**src/rtl/seq_frame_pkg.sv**
```systemverilog
// Shared definitions for the 11010 sync-word serial link.
// Contents:
//   state_e      - transmitter FSM state encoding (3-bit; codes 101..111 unused)
//   DEF_SYNC_LEN - default sync pattern length, shared with the receive-side detector
//   DEF_SYNC_PAT - default sync pattern, sent MSB-first
//   max()        - integer maximum, used for counter sizing
package seq_frame_pkg;

  typedef enum logic [2:0] {
    ST_IDLE   = 3'b000,
    ST_SYNC   = 3'b001,
    ST_DATA   = 3'b010,
    ST_PARITY = 3'b011,
    ST_GAP    = 3'b100
  } state_e;

  localparam int unsigned                 DEF_SYNC_LEN = 5;
  localparam logic [DEF_SYNC_LEN-1:0]     DEF_SYNC_PAT = 5'b11010;

  function automatic int unsigned max(input int unsigned a, input int unsigned b);
    return (a > b) ? a : b;
  endfunction

endpackage

```
**src/rtl/seq_piso_shreg.sv**
```systemverilog
// Parallel-in / serial-out payload register for seq_frame_tx.
// Loads a W-bit word, shifts left one bit per enabled cycle, and exposes the
// current MSB. With PAR_EN set it also accumulates the XOR of every bit shifted
// out, so after W shifts parity_o is the even parity of the loaded word.
// Ports:
//   clk_i    - clock, rising edge
//   rst_i    - synchronous active-high reset, clears all state
//   load_i   - load data_i (has priority over shift_i)
//   shift_i  - shift left by one, zero fill
//   data_i   - parallel payload word
//   msb_o    - current MSB (next serial bit)
//   parity_o - running XOR of bits shifted out (0 when PAR_EN is clear)
module seq_piso_shreg #(
  parameter int unsigned W      = 8,
  parameter bit          PAR_EN = 1'b1
) (
  input  logic         clk_i,
  input  logic         rst_i,
  input  logic         load_i,
  input  logic         shift_i,
  input  logic [W-1:0] data_i,
  output logic         msb_o,
  output logic         parity_o
);

  logic [W-1:0] sh_q;

  always_ff @(posedge clk_i) begin
    if (rst_i) begin
      sh_q <= '0;
    end else if (load_i) begin
      sh_q <= data_i;
    end else if (shift_i) begin
      sh_q <= sh_q << 1;
    end
  end

  assign msb_o = sh_q[W-1];

  if (PAR_EN) begin : g_par
    logic par_q;

    always_ff @(posedge clk_i) begin
      if (rst_i) begin
        par_q <= 1'b0;
      end else if (load_i) begin
        par_q <= 1'b0;
      end else if (shift_i) begin
        par_q <= par_q ^ sh_q[W-1];
      end
    end

    assign parity_o = par_q;
  end else begin : g_nopar
    assign parity_o = 1'b0;
  end

endmodule

```
**src/rtl/seq_frame_tx.sv**
```systemverilog
// Serial frame transmitter for the 11010 sync-word link.
// Accepts a payload word on a valid/ready handshake and sends, one bit per
// clock and MSB-first: SYNC_PAT, the payload, an optional even-parity bit,
// then IDLE_GAP forced-zero cycles so the downstream detector returns to its
// start state.
// Optional feature: define SEQ_FRAME_TX_PARITY_EN to append the parity bit.
// Ports:
//   clk      - clock, rising edge
//   rst      - synchronous active-high reset
//   in_valid - payload offered
//   in_data  - payload word, sampled on the handshake edge
//   in_ready - transmitter can accept a payload (IDLE and not in reset)
//   outp     - serial bit (0 whenever out_en is 0)
//   out_en   - outp carries a frame bit this cycle
//   busy     - frame or gap in progress
//   state    - current FSM state, for debug
module seq_frame_tx
  import seq_frame_pkg::*;
#(
  parameter int unsigned          DATA_W   = 8,
  parameter int unsigned          SYNC_LEN = DEF_SYNC_LEN,
  parameter logic [SYNC_LEN-1:0]  SYNC_PAT = DEF_SYNC_PAT,
  parameter int unsigned          IDLE_GAP = 2
) (
  input  logic              clk,
  input  logic              rst,
  input  logic              in_valid,
  input  logic [DATA_W-1:0] in_data,
  output logic              in_ready,
  output logic              outp,
  output logic              out_en,
  output logic              busy,
  output logic [2:0]        state
);

  localparam int unsigned CW = $clog2(max(max(SYNC_LEN, DATA_W), max(IDLE_GAP, 1))) + 1;

  localparam logic [CW-1:0] SYNC_RLD = CW'(SYNC_LEN - 1);
  localparam logic [CW-1:0] DATA_RLD = CW'(DATA_W - 1);
  localparam logic [CW-1:0] GAP_RLD  = (IDLE_GAP > 0) ? CW'(IDLE_GAP - 1) : '0;
  localparam state_e        POST_ST  = (IDLE_GAP > 0) ? ST_GAP : ST_IDLE;

`ifdef SEQ_FRAME_TX_PARITY_EN
  localparam bit PAR_EN = 1'b1;
`else
  localparam bit PAR_EN = 1'b0;
`endif

  state_e          state_q, state_d;
  logic [CW-1:0]   cnt_q, cnt_d;
  logic            outp_q, outp_d;
  logic            out_en_q, out_en_d;
  logic            busy_q, busy_d;
  logic            hs;
  logic            msb_w;
  logic            par_w;
  logic            sync_bit;

  assign in_ready = (state_q == ST_IDLE) && !rst;
  assign hs       = in_valid && in_ready;

  seq_piso_shreg #(
    .W      (DATA_W),
    .PAR_EN (PAR_EN)
  ) u_shreg (
    .clk_i    (clk),
    .rst_i    (rst),
    .load_i   (hs),
    .shift_i  (state_d == ST_DATA),
    .data_i   (in_data),
    .msb_o    (msb_w),
    .parity_o (par_w)
  );

  // State register; outputs are registered from the next-state values so the
  // first sync bit is on outp in the cycle right after the handshake edge.
  always_ff @(posedge clk) begin
    if (rst) begin
      state_q  <= ST_IDLE;
      cnt_q    <= '0;
      outp_q   <= 1'b0;
      out_en_q <= 1'b0;
      busy_q   <= 1'b0;
    end else begin
      state_q  <= state_d;
      cnt_q    <= cnt_d;
      outp_q   <= outp_d;
      out_en_q <= out_en_d;
      busy_q   <= busy_d;
    end
  end

  // Next state; the counter reloads on every state entry and counts down to 0.
  always_comb begin
    state_d = state_q;
    cnt_d   = cnt_q;
    case (state_q)
      ST_IDLE: begin
        if (hs) begin
          state_d = ST_SYNC;
          cnt_d   = SYNC_RLD;
        end
      end
      ST_SYNC: begin
        if (cnt_q == '0) begin
          state_d = ST_DATA;
          cnt_d   = DATA_RLD;
        end else begin
          cnt_d = cnt_q - CW'(1);
        end
      end
      ST_DATA: begin
        if (cnt_q == '0) begin
`ifdef SEQ_FRAME_TX_PARITY_EN
          state_d = ST_PARITY;
          cnt_d   = '0;
`else
          state_d = POST_ST;
          cnt_d   = GAP_RLD;
`endif
        end else begin
          cnt_d = cnt_q - CW'(1);
        end
      end
`ifdef SEQ_FRAME_TX_PARITY_EN
      ST_PARITY: begin
        state_d = POST_ST;
        cnt_d   = GAP_RLD;
      end
`endif
      ST_GAP: begin
        if (cnt_q == '0) begin
          state_d = ST_IDLE;
          cnt_d   = '0;
        end else begin
          cnt_d = cnt_q - CW'(1);
        end
      end
      default: begin
        state_d = ST_IDLE;
        cnt_d   = '0;
      end
    endcase
  end

  // Sync bit i is SYNC_PAT[SYNC_LEN-1-i], which equals SYNC_PAT[cnt] while counting down.
  always_comb begin
    sync_bit = 1'b0;
    for (int unsigned i = 0; i < SYNC_LEN; i++) begin
      if (cnt_d == CW'(i)) sync_bit = SYNC_PAT[i];
    end
  end

  // Output decode from the next state. ST_PARITY is unreachable when the
  // parity feature is off, and par_w is then constant 0.
  always_comb begin
    outp_d   = 1'b0;
    out_en_d = 1'b0;
    busy_d   = (state_d != ST_IDLE);
    case (state_d)
      ST_SYNC: begin
        outp_d   = sync_bit;
        out_en_d = 1'b1;
      end
      ST_DATA: begin
        outp_d   = msb_w;
        out_en_d = 1'b1;
      end
      ST_PARITY: begin
        outp_d   = par_w;
        out_en_d = 1'b1;
      end
      default: begin
        outp_d   = 1'b0;
        out_en_d = 1'b0;
      end
    endcase
  end

  assign outp   = outp_q;
  assign out_en = out_en_q;
  assign busy   = busy_q;
  assign state  = state_q;

endmodule

```
**config.mk**
```make
export PLATFORM = ihp-sg13g2
export DESIGN_NAME = seq_frame_tx
export DESIGN_NICKNAME = d
export VERILOG_FILES = /design/src/rtl/seq_frame_pkg.sv /design/src/rtl/seq_piso_shreg.sv /design/src/rtl/seq_frame_tx.sv
export SDC_FILE = /design/constraint.sdc
export NUM_CORES = 1
export LEC_CHECK = 0
export BUFFER_PORTS_ARGS = -buffer_cell sg13g2_buf_2
export CAP_MARGIN = 20
export CORE_MARGIN = 24
export CORE_UTILIZATION = 40
export CTS_BUF_LIST = sg13g2_buf_16
export CTS_CLUSTER_DIAMETER = 150
export DETAILED_ROUTE_END_ITERATION = 8
export SYNTH_ARGS = -nofsm -noshare
export SYNTH_HDL_FRONTEND = slang
export SYNTH_SLANG_ARGS = --single-unit
```
**constraint.sdc**
```tcl
create_clock -name clk -period 1.06 [get_ports clk]
set_input_delay 0.053 -clock clk [delete_from_list [all_inputs] [get_ports clk]]
set_output_delay 0.053 -clock clk [all_outputs]
set_load 0.01 [all_outputs]
```
After elaboration in Yosys (flattened, before gate mapping)
Index checks and enable logic that the tools add are counted.
W data, S select, Z words.
{"block": "classes", "addsub": 1, "eq_ne": 10, "muxes": 18, "reduce_logical": 8}
{"op": "$mux W4", "n": 4}
{"op": "$mux W8", "n": 2}
{"op": "$pmux W4 S4", "n": 1}
{"op": "$mux W3", "n": 4}
{"op": "$pmux W3 S4", "n": 1}
{"op": "$eq A3 B2 Y1 const B", "n": 3}
{"op": "$eq A4 B2 Y1 const B", "n": 2}
{"op": "$eq A3 B1 Y1 const B", "n": 2}
{"op": "$mux W1", "n": 5}
{"op": "$eq A4 B1 Y1 const B", "n": 1}
{"op": "$eq A4 B3 Y1 const B", "n": 1}
{"op": "$logic_not A4 Y1", "n": 1}
{"op": "$sub A4 B1 Y4 const B", "n": 1}
{"op": "$eq A3 B3 Y1 const B", "n": 1}
{"op": "$logic_not A3 Y1", "n": 1}
{"op": "$reduce_bool A3 Y1", "n": 1}
{"op": "$reduce_or A3 Y1", "n": 1}
{"op": "$logic_and A1 B1 Y1", "n": 2}
{"op": "$pmux W1 S2", "n": 1}
{"op": "$reduce_bool A2 Y1", "n": 1}
{"op": "$logic_not A1 Y1", "n": 1}
{"block": "word_totals", "regBits": 18, "inputBits": 11, "out_inout_bits": 7, "word_cells": 43}

Longest topological paths before layout
Gate-level depths: netlist of run 1.
{"block": "depth", "ltp_word": 11, "depth_mapped": 7, "ltp_nobuf": 6}

By module
A second synthesis of run 1 with hierarchy kept.
{"block": "hier_totals", "cells_unflattened": 134, "hier_area_um2": 2053.8}
{"mod": "seq_frame_tx", "instances": 1, "cells_each": 89, "area_each_um2": 1242.8, "seq_area_each_um2": 489.9}
{"mod": "seq_piso_shreg", "instances": 1, "cells_each": 45, "area_each_um2": 811.0, "seq_area_each_um2": 391.9}

Least setup slack after synthesis of run 1
Ideal clock, no wire load.
{"block": "synth_path", "kind": "reg-to-reg", "start": "register state_q[2], in the netlist state[2]", "end": "register outp_q, in the netlist outp", "setup_ns": 0.124, "t_arrival_ns": 1.071, "t_required_ns": 0.936, "slack_ns": -0.135, "path_stages_with_launch": 7, "n_path_buf": 0, "synth_period_minus_slack_ns": 1.195, "cell_sequence": "dfrbpq_1 > nor4_2 > nand2_2 > a221oi_1 > nor2b_1 > a22oi_1 > a21oi_1"}
{"block": "synth_via", "elab_chain_cells": 11, "word_cells_on_any_way": 24, "classes_between": "eq/ne: 9; mux: 12; reduce/logical: 3"}
{"element": "start, declared", "line_no": "seq_frame_tx.sv:49", "text": "state_e state_q, state_d;"}
{"element": "start signal, assigned", "line_no": "seq_frame_tx.sv:85", "text": "state_q <= state_d;"}
{"element": "$logic_not A3 Y1 (*)", "line_no": "seq_frame_tx.sv:59", "text": "assign in_ready = (state_q == ST_IDLE) && !rst;"}
{"element": "$logic_and A1 B1 Y1 (*)", "line_no": "seq_frame_tx.sv:59"}
{"element": "named net in_ready", "line_no": "seq_frame_tx.sv:29", "text": "output logic in_ready,"}
{"element": "$logic_and A1 B1 Y1 (*)", "line_no": "seq_frame_tx.sv:60", "text": "assign hs = in_valid && in_ready;"}
{"element": "$mux W4", "line_no": "seq_frame_tx.sv:99", "text": "if (hs) begin"}
{"element": "$pmux W4 S4", "line_no": "seq_frame_tx.sv:97", "text": "case (state_q)"}
{"element": "$eq A4 B1 Y1", "line_no": "seq_frame_tx.sv:150", "text": "if (cnt_d == CW'(i)) sync_bit = SYNC_PAT[i];"}
{"element": "$mux W1 (4 in a row)", "line_no": "seq_frame_tx.sv:150"}
{"element": "$pmux W1 S2 (*)", "line_no": "seq_frame_tx.sv:160", "text": "case (state_d)"}
{"element": "end signal, assigned", "line_no": "seq_frame_tx.sv:87", "text": "outp_q <= outp_d;"}
{"element": "end, declared", "line_no": "seq_frame_tx.sv:51", "text": "logic outp_q, outp_d;"}
The timed path passes the listed nets; every way through them passes the cells marked *.
A chain may end at the register's enable or synchronous reset.

Worst setup path in the final report of run 1
{"block": "layout_path", "start": "register cnt_q[3]", "end": "register u_shreg.sh_q[4]"}
{"block": "layout_via", "elab_chain_cells": 5, "word_cells_on_any_way": 7, "classes_between": "eq/ne: 1; mux: 4; reduce/logical: 2"}
{"element": "start, declared", "line_no": "seq_frame_tx.sv:50", "text": "logic [CW-1:0] cnt_q, cnt_d;"}
{"element": "start signal, assigned", "line_no": "seq_frame_tx.sv:86", "text": "cnt_q <= cnt_d;"}
{"element": "$logic_not A4 Y1 (*)", "line_no": "seq_frame_tx.sv:105, seq_frame_tx.sv:113, seq_frame_tx.sv:132"}
{"element": "$mux W3 (on tied branches)", "line_no": "seq_frame_tx.sv:132, seq_frame_tx.sv:105, seq_frame_tx.sv:113"}
{"element": "$pmux W3 S4 (*)", "line_no": "seq_frame_tx.sv:97"}
{"element": "$eq A3 B2 Y1 (*)", "line_no": "seq_frame_tx.sv:69", "text": ".shift_i (state_d == ST_DATA),"}
{"element": "$reduce_bool A2 Y1 (no source line) (*)"}
{"element": "end signal, assigned", "line_no": "seq_piso_shreg.sv:32", "text": "sh_q <= data_i;"}
{"element": "end signal, assigned", "line_no": "seq_piso_shreg.sv:34", "text": "sh_q <= sh_q << 1;"}
{"element": "end, declared", "line_no": "seq_piso_shreg.sv:26", "text": "logic [W-1:0] sh_q;"}
Mark *: on every way between the ends. The rest lies on a longest branch, timed or not.

==> flow_summary.yaml, run 1 <==
timing:
  fmax_ghz: 0.870
  report.final.setup_viol: 9
  fin_tns_setup_ns: -0.610
  rsz0062_at_grt: "true"
  fin_skew_ns: 0.00111
  whs_ns: 0.0789
  relSlewSlack: 0.910
  post-route-period-util: 1.08
  hold_viol_final: 0
  final.min_clock_period_ns: 1.15
  slew_viol_final: 0
  fin_ws_ns: -0.0890
  tightest_slew_ns: 0.226
  drv_fanout: 0
synthesis:
  yosysTopAreaCell: "dfrbpq_1"
  yosys_register_bits: 18
  yosysWarnings: 1
  avgSynthCellArea_um2: 15.8
  synth_cells: 121
  synth_cell_type_count: 28
  ys_seq_area_frac: 0.461
  ys_top_cells_by_count: "nor2_1, dfrbpq_1, nor3_1, mux2_1, nor2b_1"
  yosysMostFrequentCell: "nor2_1"
  synthFlopType: "dfrbpq_1"
  yosysTopAreaCellShare: 0.461
  synth_area_leaders: "dfrbpq_1, nor2_1, mux2_1"
  synthesis.area_um2: 1910
clock_network:
  tritoncts: "done"
  cts.sinks: 18
  clockRootBuffer: "buf_16"
  path_clk_slew_ns: 0.02
  cts_hold_buf: 0
  cts_htree_levels: 2
  clock_path_buffers: 2
  worstSkewPairLatency_ns: 0.13
  numCtsBuffers: 5
floorplanning:
  start_util: 0.431
  core_um2: 4440
  nWellTaps: 0
  io_pins: 18
  std_cell_rows: 17
  fp.dieH_um: 117
  die_w_um: 117
  die_area_um2: 13700
setup_path:
  start_kind: "flop"
  cp_max_fo: 5
  end_kind: "flop"
  cp.required_ns: 1.06
  crit_type: "flop to flop"
  critPathArrivalTime_ns: 1.15
global_routing:
  track_usage: 0.0417
  grt_pass1_wl_mm: 6.35
  grt_pass1_vias: 1090
  antenna_found_initial: 0
  grt_start_max_net_pins: 9
  grt_overflow: 0
cells_and_area:
  final_nets: 213
  area_delta_synth_final_pct: 49.5
  antennaDiodeCount: 0
  num-fill-cells: 241
  drive_gt1_frac: 0.256
  finalNonFillerCells: 203
drt:
  wl_metal3_mm: 1.54
  drcViolationCount: 0
  drtIter0Drc: 106
  wl_metal2_mm: 2.19
  wire_per_inst_um: 19.4
  via_per_inst: 5.20
  finalWirelength_mm: 3.94
  num_vias: 1055
  final_antenna_net_count: 0
  dr.pass1.iters: 4
  wl_metal4_um: 206
job:
  cap_violations: 0
placed_design:
  placedCellCount: 183
  place_congestion: 0.478
  io_buffers: 17
  dp_hpwl_mm: 2.95
min_path:
  hold_path_class: "input port to flop"
outcome:
  outcome: "finished with violations"
  violations: "negative setup slack"
pwr:
  total_power_mw: 3.25
  leakagePower_nw: 117
  vdd_drop_max_mv: 8.18
  powerDensity_nw_per_um2: 1140
-- stage by stage --
stage                     worst slack (ns)  utilization  cell area (um^2)
after floorplan                    -0.0553            -              2040
final                              -0.0890        0.644              2860
after global routing                -0.159        0.644              2860
after detailed placement           -0.0606        0.551              2450
after CTS                          -0.0396        0.631              2800
after global placement             -0.0478        0.551              2450
-- kinds of logic after synthesis --
kind of cell           Yosys count  share of synthesized area
multiplexers                     7                     0.0664
flip-flops                      18                      0.461
AND/OR/NAND/NOR                 64                      0.301
AO/OA/AOI/OAI                   20                      0.111
other                            1                    0.00379
XOR/XNOR                         2                     0.0152
buffers and inverters            9                     0.0417
-- state kept, by name, indices dropped and copies added, names as in the netlist --
name	cells
u_shreg.sh_q	8
cnt_q	4
state	3
busy	1
out_en	1
outp	1
-- routing by layer --
layer / share of wire / global-route usage / up-vias
Metal1: - / - / 584
Metal2: 0.56 / 0.109 / 443
Metal3: 0.39 / 0.0635 / 28
Metal4: 0.052 / 0 / 0
Metal5: 0 / 0 / -
-- critical path, stage by stage (launching register included) --
cell and delay, ns:
dfrbpq_2 0.19, or4_1 0.25, buf_1 0.10, nand2_2 0.03, a21oi_2 0.08, buf_8 0.10, mux2_1 0.14, nor2_2 0.04
nor3_2 0.09
-- layout make-up --
type,count,area (um^2),share of cell area
Multi-Input combinational cell,93,1000,0.351
Sequential cell,18,893,0.312
Timing Repair Buffer,63,575,0.201
Clock buffer,5,227,0.0793
Tie cell,18,131,0.0457
Clock inverter,3,16.3,0.00571
Inverter,3,16.3,0.00571
-- what timing repair did --
item                       in CTS  in global routing
setup endpoints to repair       8                 13
pin swaps                       7                  6
gates resized for setup        12                  6
setup buffers                   7                  6
hold endpoints to repair        0                  0
-- path summary, 6_finish.rpt --
path | from | endpoint | slack (ns) | cells past startpoint
max reg2reg | cnt_q[3]$_SDFF_PP0_ | u_shreg.sh_q[4]$_SDFFE_PP0P_ | -0.09 | 8
min reg2reg | u_shreg.sh_q[0]$_SDFFE_PP0P_ | u_shreg.sh_q[0]$_SDFFE_PP0P_ | 0.31 | 2
max | cnt_q[3]$_SDFF_PP0_ | u_shreg.sh_q[4]$_SDFFE_PP0P_ | -0.09 | 8
min | rst | state[1]$_SDFF_PP0_ | 0.08 | 2
-- where the power goes --
| part | switching (mW) | internal, mW | total (mW) |
|---|---|---|---|
| clock network | 0.227 | 0.694 | 0.920 |
| registers | 0.0680 | 1.13 | 1.20 |
| logic | 0.538 | 0.593 | 1.13 |
-- layout by cell type, fill, tap and decap left out, drive strengths merged, types with 2 or more instances in the layout --
cell	instances
tiehi	18
nand2	7
a22oi	4
nor3	10
mux2	7
dfrbpq	18
buf	68
nand3b	2
inv	6
nor2	22
nand3	3
a221oi	2
nand2b	2
o21ai	6
nor4	5
a21o	2
xor2	2
nor2b	7
a21oi	6
and2	3
Power figures use the tool's default switching activity.
==> inputs of run 2 (changes only) <==
Settings changed: CAP_MARGIN 20 to unset, PLACE_DENSITY set to 0.72.
==> run 2 against run 1 <==
  * Sequential share of layout area is 0.50 points higher
  * Register-to-register slack hardly changed
  * Largest cell class unchanged
  * Combinational power is 4% lower
  * Clock-buffer cell count stayed put
  * Global-route usage is 0.29 points higher
  * Maximum frequency is 0.24% lower
  * The flow still finishes with violations (negative setup slack)
  * Via count is 3.1% higher
  * Cell area is 1.6% lower
  * Sequential power hardly changed
  * Die area stayed put
==> flow_summary.yaml, run 2 (synthesized netlist as in run 1, its figures left out) <==
outcome:
  outcome: "finished with violations"
  violations: "negative setup slack"
cells_and_area:
  drive_gt1_frac: 0.274
  final_cell_mix: "buf_1, buf_2, tiehi"
  largest_reg_flops: 8
  fin_area_um2: 2820
  final_nets: 211
  largest-register: "u_shreg.sh_q"
  final_common_cell: "buf_1"
  num-fill-cells: 242
  antennaDiodeCount: 0
  area_delta_synth_final_pct: 47.1
timing:
  report.final.setup_viol: 9
  drv_fanout: 0
  post-route-period-util: 1.09
  whs_ns: 0.0923
  rsz0062_at_grt: "true"
  slew_viol_final: 0
  fin_ws_ns: -0.0918
  hold_viol_final: 0
  final.min_clock_period_ns: 1.15
  fin_skew_ns: 0.00521
  tightest_slew_ns: 0.251
  fmax_ghz: 0.868
  relSlewSlack: 0.900
setup_path:
  critPathMaxStageDelay_ns: 0.22
  cp.required_ns: 1.01
  end_kind: "output port"
  crit_buf_inv: 7
  reg2regPathDepth: 6
  reg2reg_to: "outp$_SDFF_PP0_"
  path_common_cell: "buf_1"
  critical-path-slowest-cell: "dfrbpq_2"
  start_kind: "flop"
  worstReg2RegStart: "state[1]$_SDFF_PP0_"
  critPathArrivalTime_ns: 1.10
  crit_chain: "nor4_2 -> buf_1 -> buf_1 -> buf_1 -> buf_1 -> buf_1 -> buf_1 -> buf_2"
  cp_max_fo: 8
  critPathTopFamily: "buffers and inverters"
  crit_type: "flop to output port"
  r2r_slack_ns: -0.09
drt:
  dr.pass1.iters: 4
  via_per_inst: 5.41
  wire_per_inst_um: 20.6
  finalWirelength_mm: 4.15
  final_antenna_net_count: 0
  drcViolationCount: 0
  drtIter0Drc: 142
  num_vias: 1088
clock_network:
  worstSkewPairLatency_ns: 0.14
  cts_htree_levels: 2
  path_clk_slew_ns: 0.02
  cts.sinks: 18
  clock_path_buffers: 2
  clockRootBuffer: "buf_16"
  cts_hold_buf: 0
  numCtsBuffers: 5
  tritoncts: "done"
pwr:
  total_power_mw: 3.23
  powerDensity_nw_per_um2: 1150
  vdd_drop_max_mv: 16.9
  leakagePower_nw: 120
global_routing:
  grt_overflow: 0
  antenna_found_initial: 0
  metal3_usage: 0.0660
  track_usage: 0.0446
  grt_pass1_wl_mm: 6.78
  use_metal4: 0.000338
  grt_busiest_layer: "Metal2"
  grt_start_max_net_pins: 9
  use_metal2: 0.118
  grt_pass1_vias: 1091
min_path:
  hold_start: "rst"
  min_to: "cnt_q[3]$_SDFF_PP0_"
  hold_path_class: "input port to flop"
  hold_depth: 2
floorplanning:
  start_util: 0.431
  std_cell_rows: 17
  die_area_um2: 13700
  die_w_um: 117
  core_um2: 4440
  io_pins: 18
  fp.dieH_um: 117
  nWellTaps: 0
placed_design:
  dp_hpwl_mm: 3.12
  place_congestion: 0.480
  placed_area_um2: 2410
  io_buffers: 17
job:
  cap_violations: 0
[run 2: cell count changes in the layout (fill, tap and decap cells not counted), moves of 2 or more]
cell / change
nor2_2: +2
buf_2: +3
nor3_1: +2
nor2_1: -2
buf_8: -2
buf_1: -4
nor3_2: -2
[run 2: power by group]
part	switching, mW	internal (mW)
Clock	0.248	0.694
Sequential	0.0701	1.13
Combinational	0.533	0.557
[run 2: per-layer routing]
metal   wire length, um  part of all wire
Metal5                0                 0
Metal4              263             0.063
Metal3             1660              0.40
Metal2             2220              0.54
[run 2: per-stage QoR]
step	setup TNS, ns	setup WS (ns)	instances	utilization
after floorplan	-0.249	-0.0553	138	-
after global placement	-0.267	-0.0406	183	0.544
after detailed placement	-0.408	-0.0666	183	0.544
after CTS	-0.438	-0.0624	195	0.612
after global routing	-1.23	-0.166	201	0.634
final	-0.518	-0.0918	201	0.634
[run 2: worst register-to-register path, stage delays in order, from the launching register on]
cell and delay, ns:
dfrbpq_2 0.22, nor4_2 0.20, nand2_2 0.10, a221oi_1 0.18, nor2b_1 0.14, a22oi_1 0.07
a21oi_1 0.10
[run 2: timing repair]
| item | CTS | global route |
|---|---|---|
| setup endpoints to repair | 10 | 14 |
| pin swaps | 8 | 3 |
| setup buffers | 4 | 6 |
| resized for setup | 8 | 13 |
[run 2: worst max path at each step]
stage | start | endpoint | cells after the start
2_1_floorplan | state[0]$_SDFF_PP0_ | outp$_SDFF_PP0_ | 6
3_3_place_gp | cnt_q[3]$_SDFF_PP0_ | u_shreg.sh_q[1]$_SDFFE_PP0P_ | 7
3_5_place_dp | cnt_q[2]$_SDFF_PP0_ | u_shreg.sh_q[4]$_SDFFE_PP0P_ | 7
4_1_cts | cnt_q[0]$_SDFF_PP0_ | u_shreg.sh_q[4]$_SDFFE_PP0P_ | 7
5_1_grt | cnt_q[0]$_SDFF_PP0_ | outp$_SDFF_PP0_ | 7
6_report | state[1]$_SDFF_PP0_ | in_ready | 8
[run 2: cell type report]
class,instances,area (um^2),area share
tie cells,18,131,0.0464
repair buffers,61,541,0.192
inverters,3,16.3,0.00580
clock inverters,3,16.3,0.00580
multi-input cells,93,992,0.352
flip-flops and latches,18,893,0.317
clock buffers,5,227,0.0805
==> inputs of run 3 (changes only) <==
Settings changed: REMOVE_ABC_BUFFERS set to 1, SLEW_MARGIN set to 5.
==> run 3 against run 2 <==
  * Critical path depth did not move
  * The flow still finishes with violations (negative setup slack)
  * Clock power decreased by 2%
  * Core utilization rose by 0.78 points
  * Clock-buffer cell count unchanged
  * Largest cell class unchanged
  * Flip-flop and latch count is the same
  * Critical endpoint is now u_shreg.sh_q[0]$_SDFFE_PP0P_
==> flow_summary.yaml, run 3 (synthesized netlist as in run 1, its figures left out) <==
floorplanning:
  fp.dieH_um: 117
  core_um2: 4440
  std_cell_rows: 17
  die_area_um2: 13700
  io_pins: 18
  nWellTaps: 0
  start_util: 0.431
  die_w_um: 117
setup_path:
  end_kind: "flop"
  start_kind: "flop"
  crit_type: "flop to flop"
  r2r_slack_ns: -0.08
  cp.required_ns: 1.06
  critPathArrivalTime_ns: 1.15
  cp_max_fo: 4
global_routing:
  antenna_found_initial: 0
  grt_pass1_wl_mm: 6.70
  grt_start_max_net_pins: 9
  track_usage: 0.0454
  grt_overflow: 0
  grt_pass1_vias: 1115
timing:
  drv_fanout: 0
  rsz0062_at_grt: "true"
  tightest_slew_ns: 0.259
  fin_skew_ns: 0.00102
  fin_ws_ns: -0.0838
  slew_viol_final: 0
  report.final.setup_viol: 9
  relSlewSlack: 0.897
  fmax_ghz: 0.874
  final.min_clock_period_ns: 1.14
  fin_tns_setup_ns: -0.668
  post-route-period-util: 1.08
  hold_viol_final: 0
cells_and_area:
  fin_area_um2: 2850
  final_cell_mix: "buf_1, buf_2, tiehi"
  multi_input_area_um2: 1010
  final_common_cell: "buf_1"
  drive_gt1_frac: 0.275
  finalNonFillerCells: 204
  largest-register: "u_shreg.sh_q"
  largest_reg_flops: 8
  num-fill-cells: 232
  final_nets: 215
  register_area_um2: 891
  area_delta_synth_final_pct: 48.9
  antennaDiodeCount: 0
drt:
  drcViolationCount: 0
  final_antenna_net_count: 0
  via_per_inst: 5.34
  num_vias: 1089
  finalWirelength_mm: 4.23
  dr.pass1.iters: 4
  drtIter0Drc: 88
  wire_per_inst_um: 20.7
placed_design:
  placed_area_um2: 2420
  io_buffers: 17
  place_congestion: 0.470
  placedCellCount: 186
  dp_hpwl_mm: 3.12
  dp_slack_ns: -0.0972
clock_network:
  tritoncts: "done"
  cts_htree_levels: 2
  clockRootBuffer: "buf_16"
  numCtsBuffers: 5
  worstSkewPairLatency_ns: 0.13
  cts_hold_buf: 0
  path_clk_slew_ns: 0.02
  clock_path_buffers: 2
  cts.sinks: 18
pwr:
  powerDensity_nw_per_um2: 1150
  vdd_drop_max_mv: 9.45
  leakagePower_nw: 119
outcome:
  violations: "negative setup slack"
  outcome: "finished with violations"
job:
  cap_violations: 0
min_path:
  hold_path_class: "input port to flop"
-- run 3: changes by cell type in the layout (fill, tap and decap cells not counted) --
cell	previous run	this run
dfrbpq_1	12	13
buf_4	1	0
nor4_1	3	2
nor4_2	2	3
nor3_1	10	9
dfrbpq_2	6	5
buf_2	23	24
inv_1	6	5
buf_1	34	38
nor3_2	0	1
-- run 3: path summary, 6_finish.rpt --
| kind | startpoint | to | depth (start not counted) |
|---|---|---|---|
| worst min-delay path | rst | state[0]$_SDFF_PP0_ | 2 |
| worst max-delay path | cnt_q[2]$_SDFF_PP0_ | u_shreg.sh_q[0]$_SDFFE_PP0P_ | 8 |
| worst min register to register | u_shreg.sh_q[0]$_SDFFE_PP0P_ | u_shreg.sh_q[0]$_SDFFE_PP0P_ | 2 |
| worst max register to register | cnt_q[2]$_SDFF_PP0_ | u_shreg.sh_q[0]$_SDFFE_PP0P_ | 8 |
-- run 3: repair_timing --
action,in CTS,in global routing
setup buffers,4,7
pin swaps,10,11
gates resized for setup,14,13
setup endpoints to repair,10,14
-- run 3: per-stage QoR --
stage / total power [mW] / hold WS (ns) / util
4_1_cts: 3.17 / 0.0841 / 0.620
6_report: 3.28 / 0.0906 / 0.642
5_1_grt: 3.45 / 0.0841 / 0.642
2_1_floorplan: 1.72 / 0.106 / -
3_3_place_gp: 2.11 / 0.226 / 0.545
3_5_place_dp: 2.14 / 0.231 / 0.545
-- run 3: layout make-up --
| type | count | area share |
|---|---|---|
| Inverter | 3 | 0.00573 |
| Tie cell | 18 | 0.0458 |
| Sequential cell | 18 | 0.313 |
| Timing Repair Buffer | 65 | 0.198 |
| Clock buffer | 5 | 0.0796 |
| Multi-Input combinational cell | 93 | 0.355 |
| Clock inverter | 2 | 0.00382 |
-- run 3: critical path, cell delays in order, from the launching register on --
cell and delay (ns):
dfrbpq_2 0.19, or4_1 0.26, buf_1 0.11, nand2_2 0.04, a21oi_2 0.07, buf_2 0.10, buf_1 0.07, nand3b_1 0.10
a21oi_1 0.08
-- run 3: where the power goes --
group	total, mW	switching [mW]	internal (mW)
Combinational	1.15	0.568	0.586
Clock	0.926	0.235	0.691
Sequential	1.20	0.0657	1.13
-- run 3: layer usage --
| metal | GRT usage | up-vias | wire length, um | part of all wire |
|---|---|---|---|---|
| Metal1 | - | 587 | - | - |
| Metal2 | 0.123 | 466 | 2350 | 0.55 |
| Metal3 | 0.0627 | 36 | 1640 | 0.39 |
| Metal4 | 0.00338 | 0 | 247 | 0.058 |
| Metal5 | 0 | - | 0 | 0 |
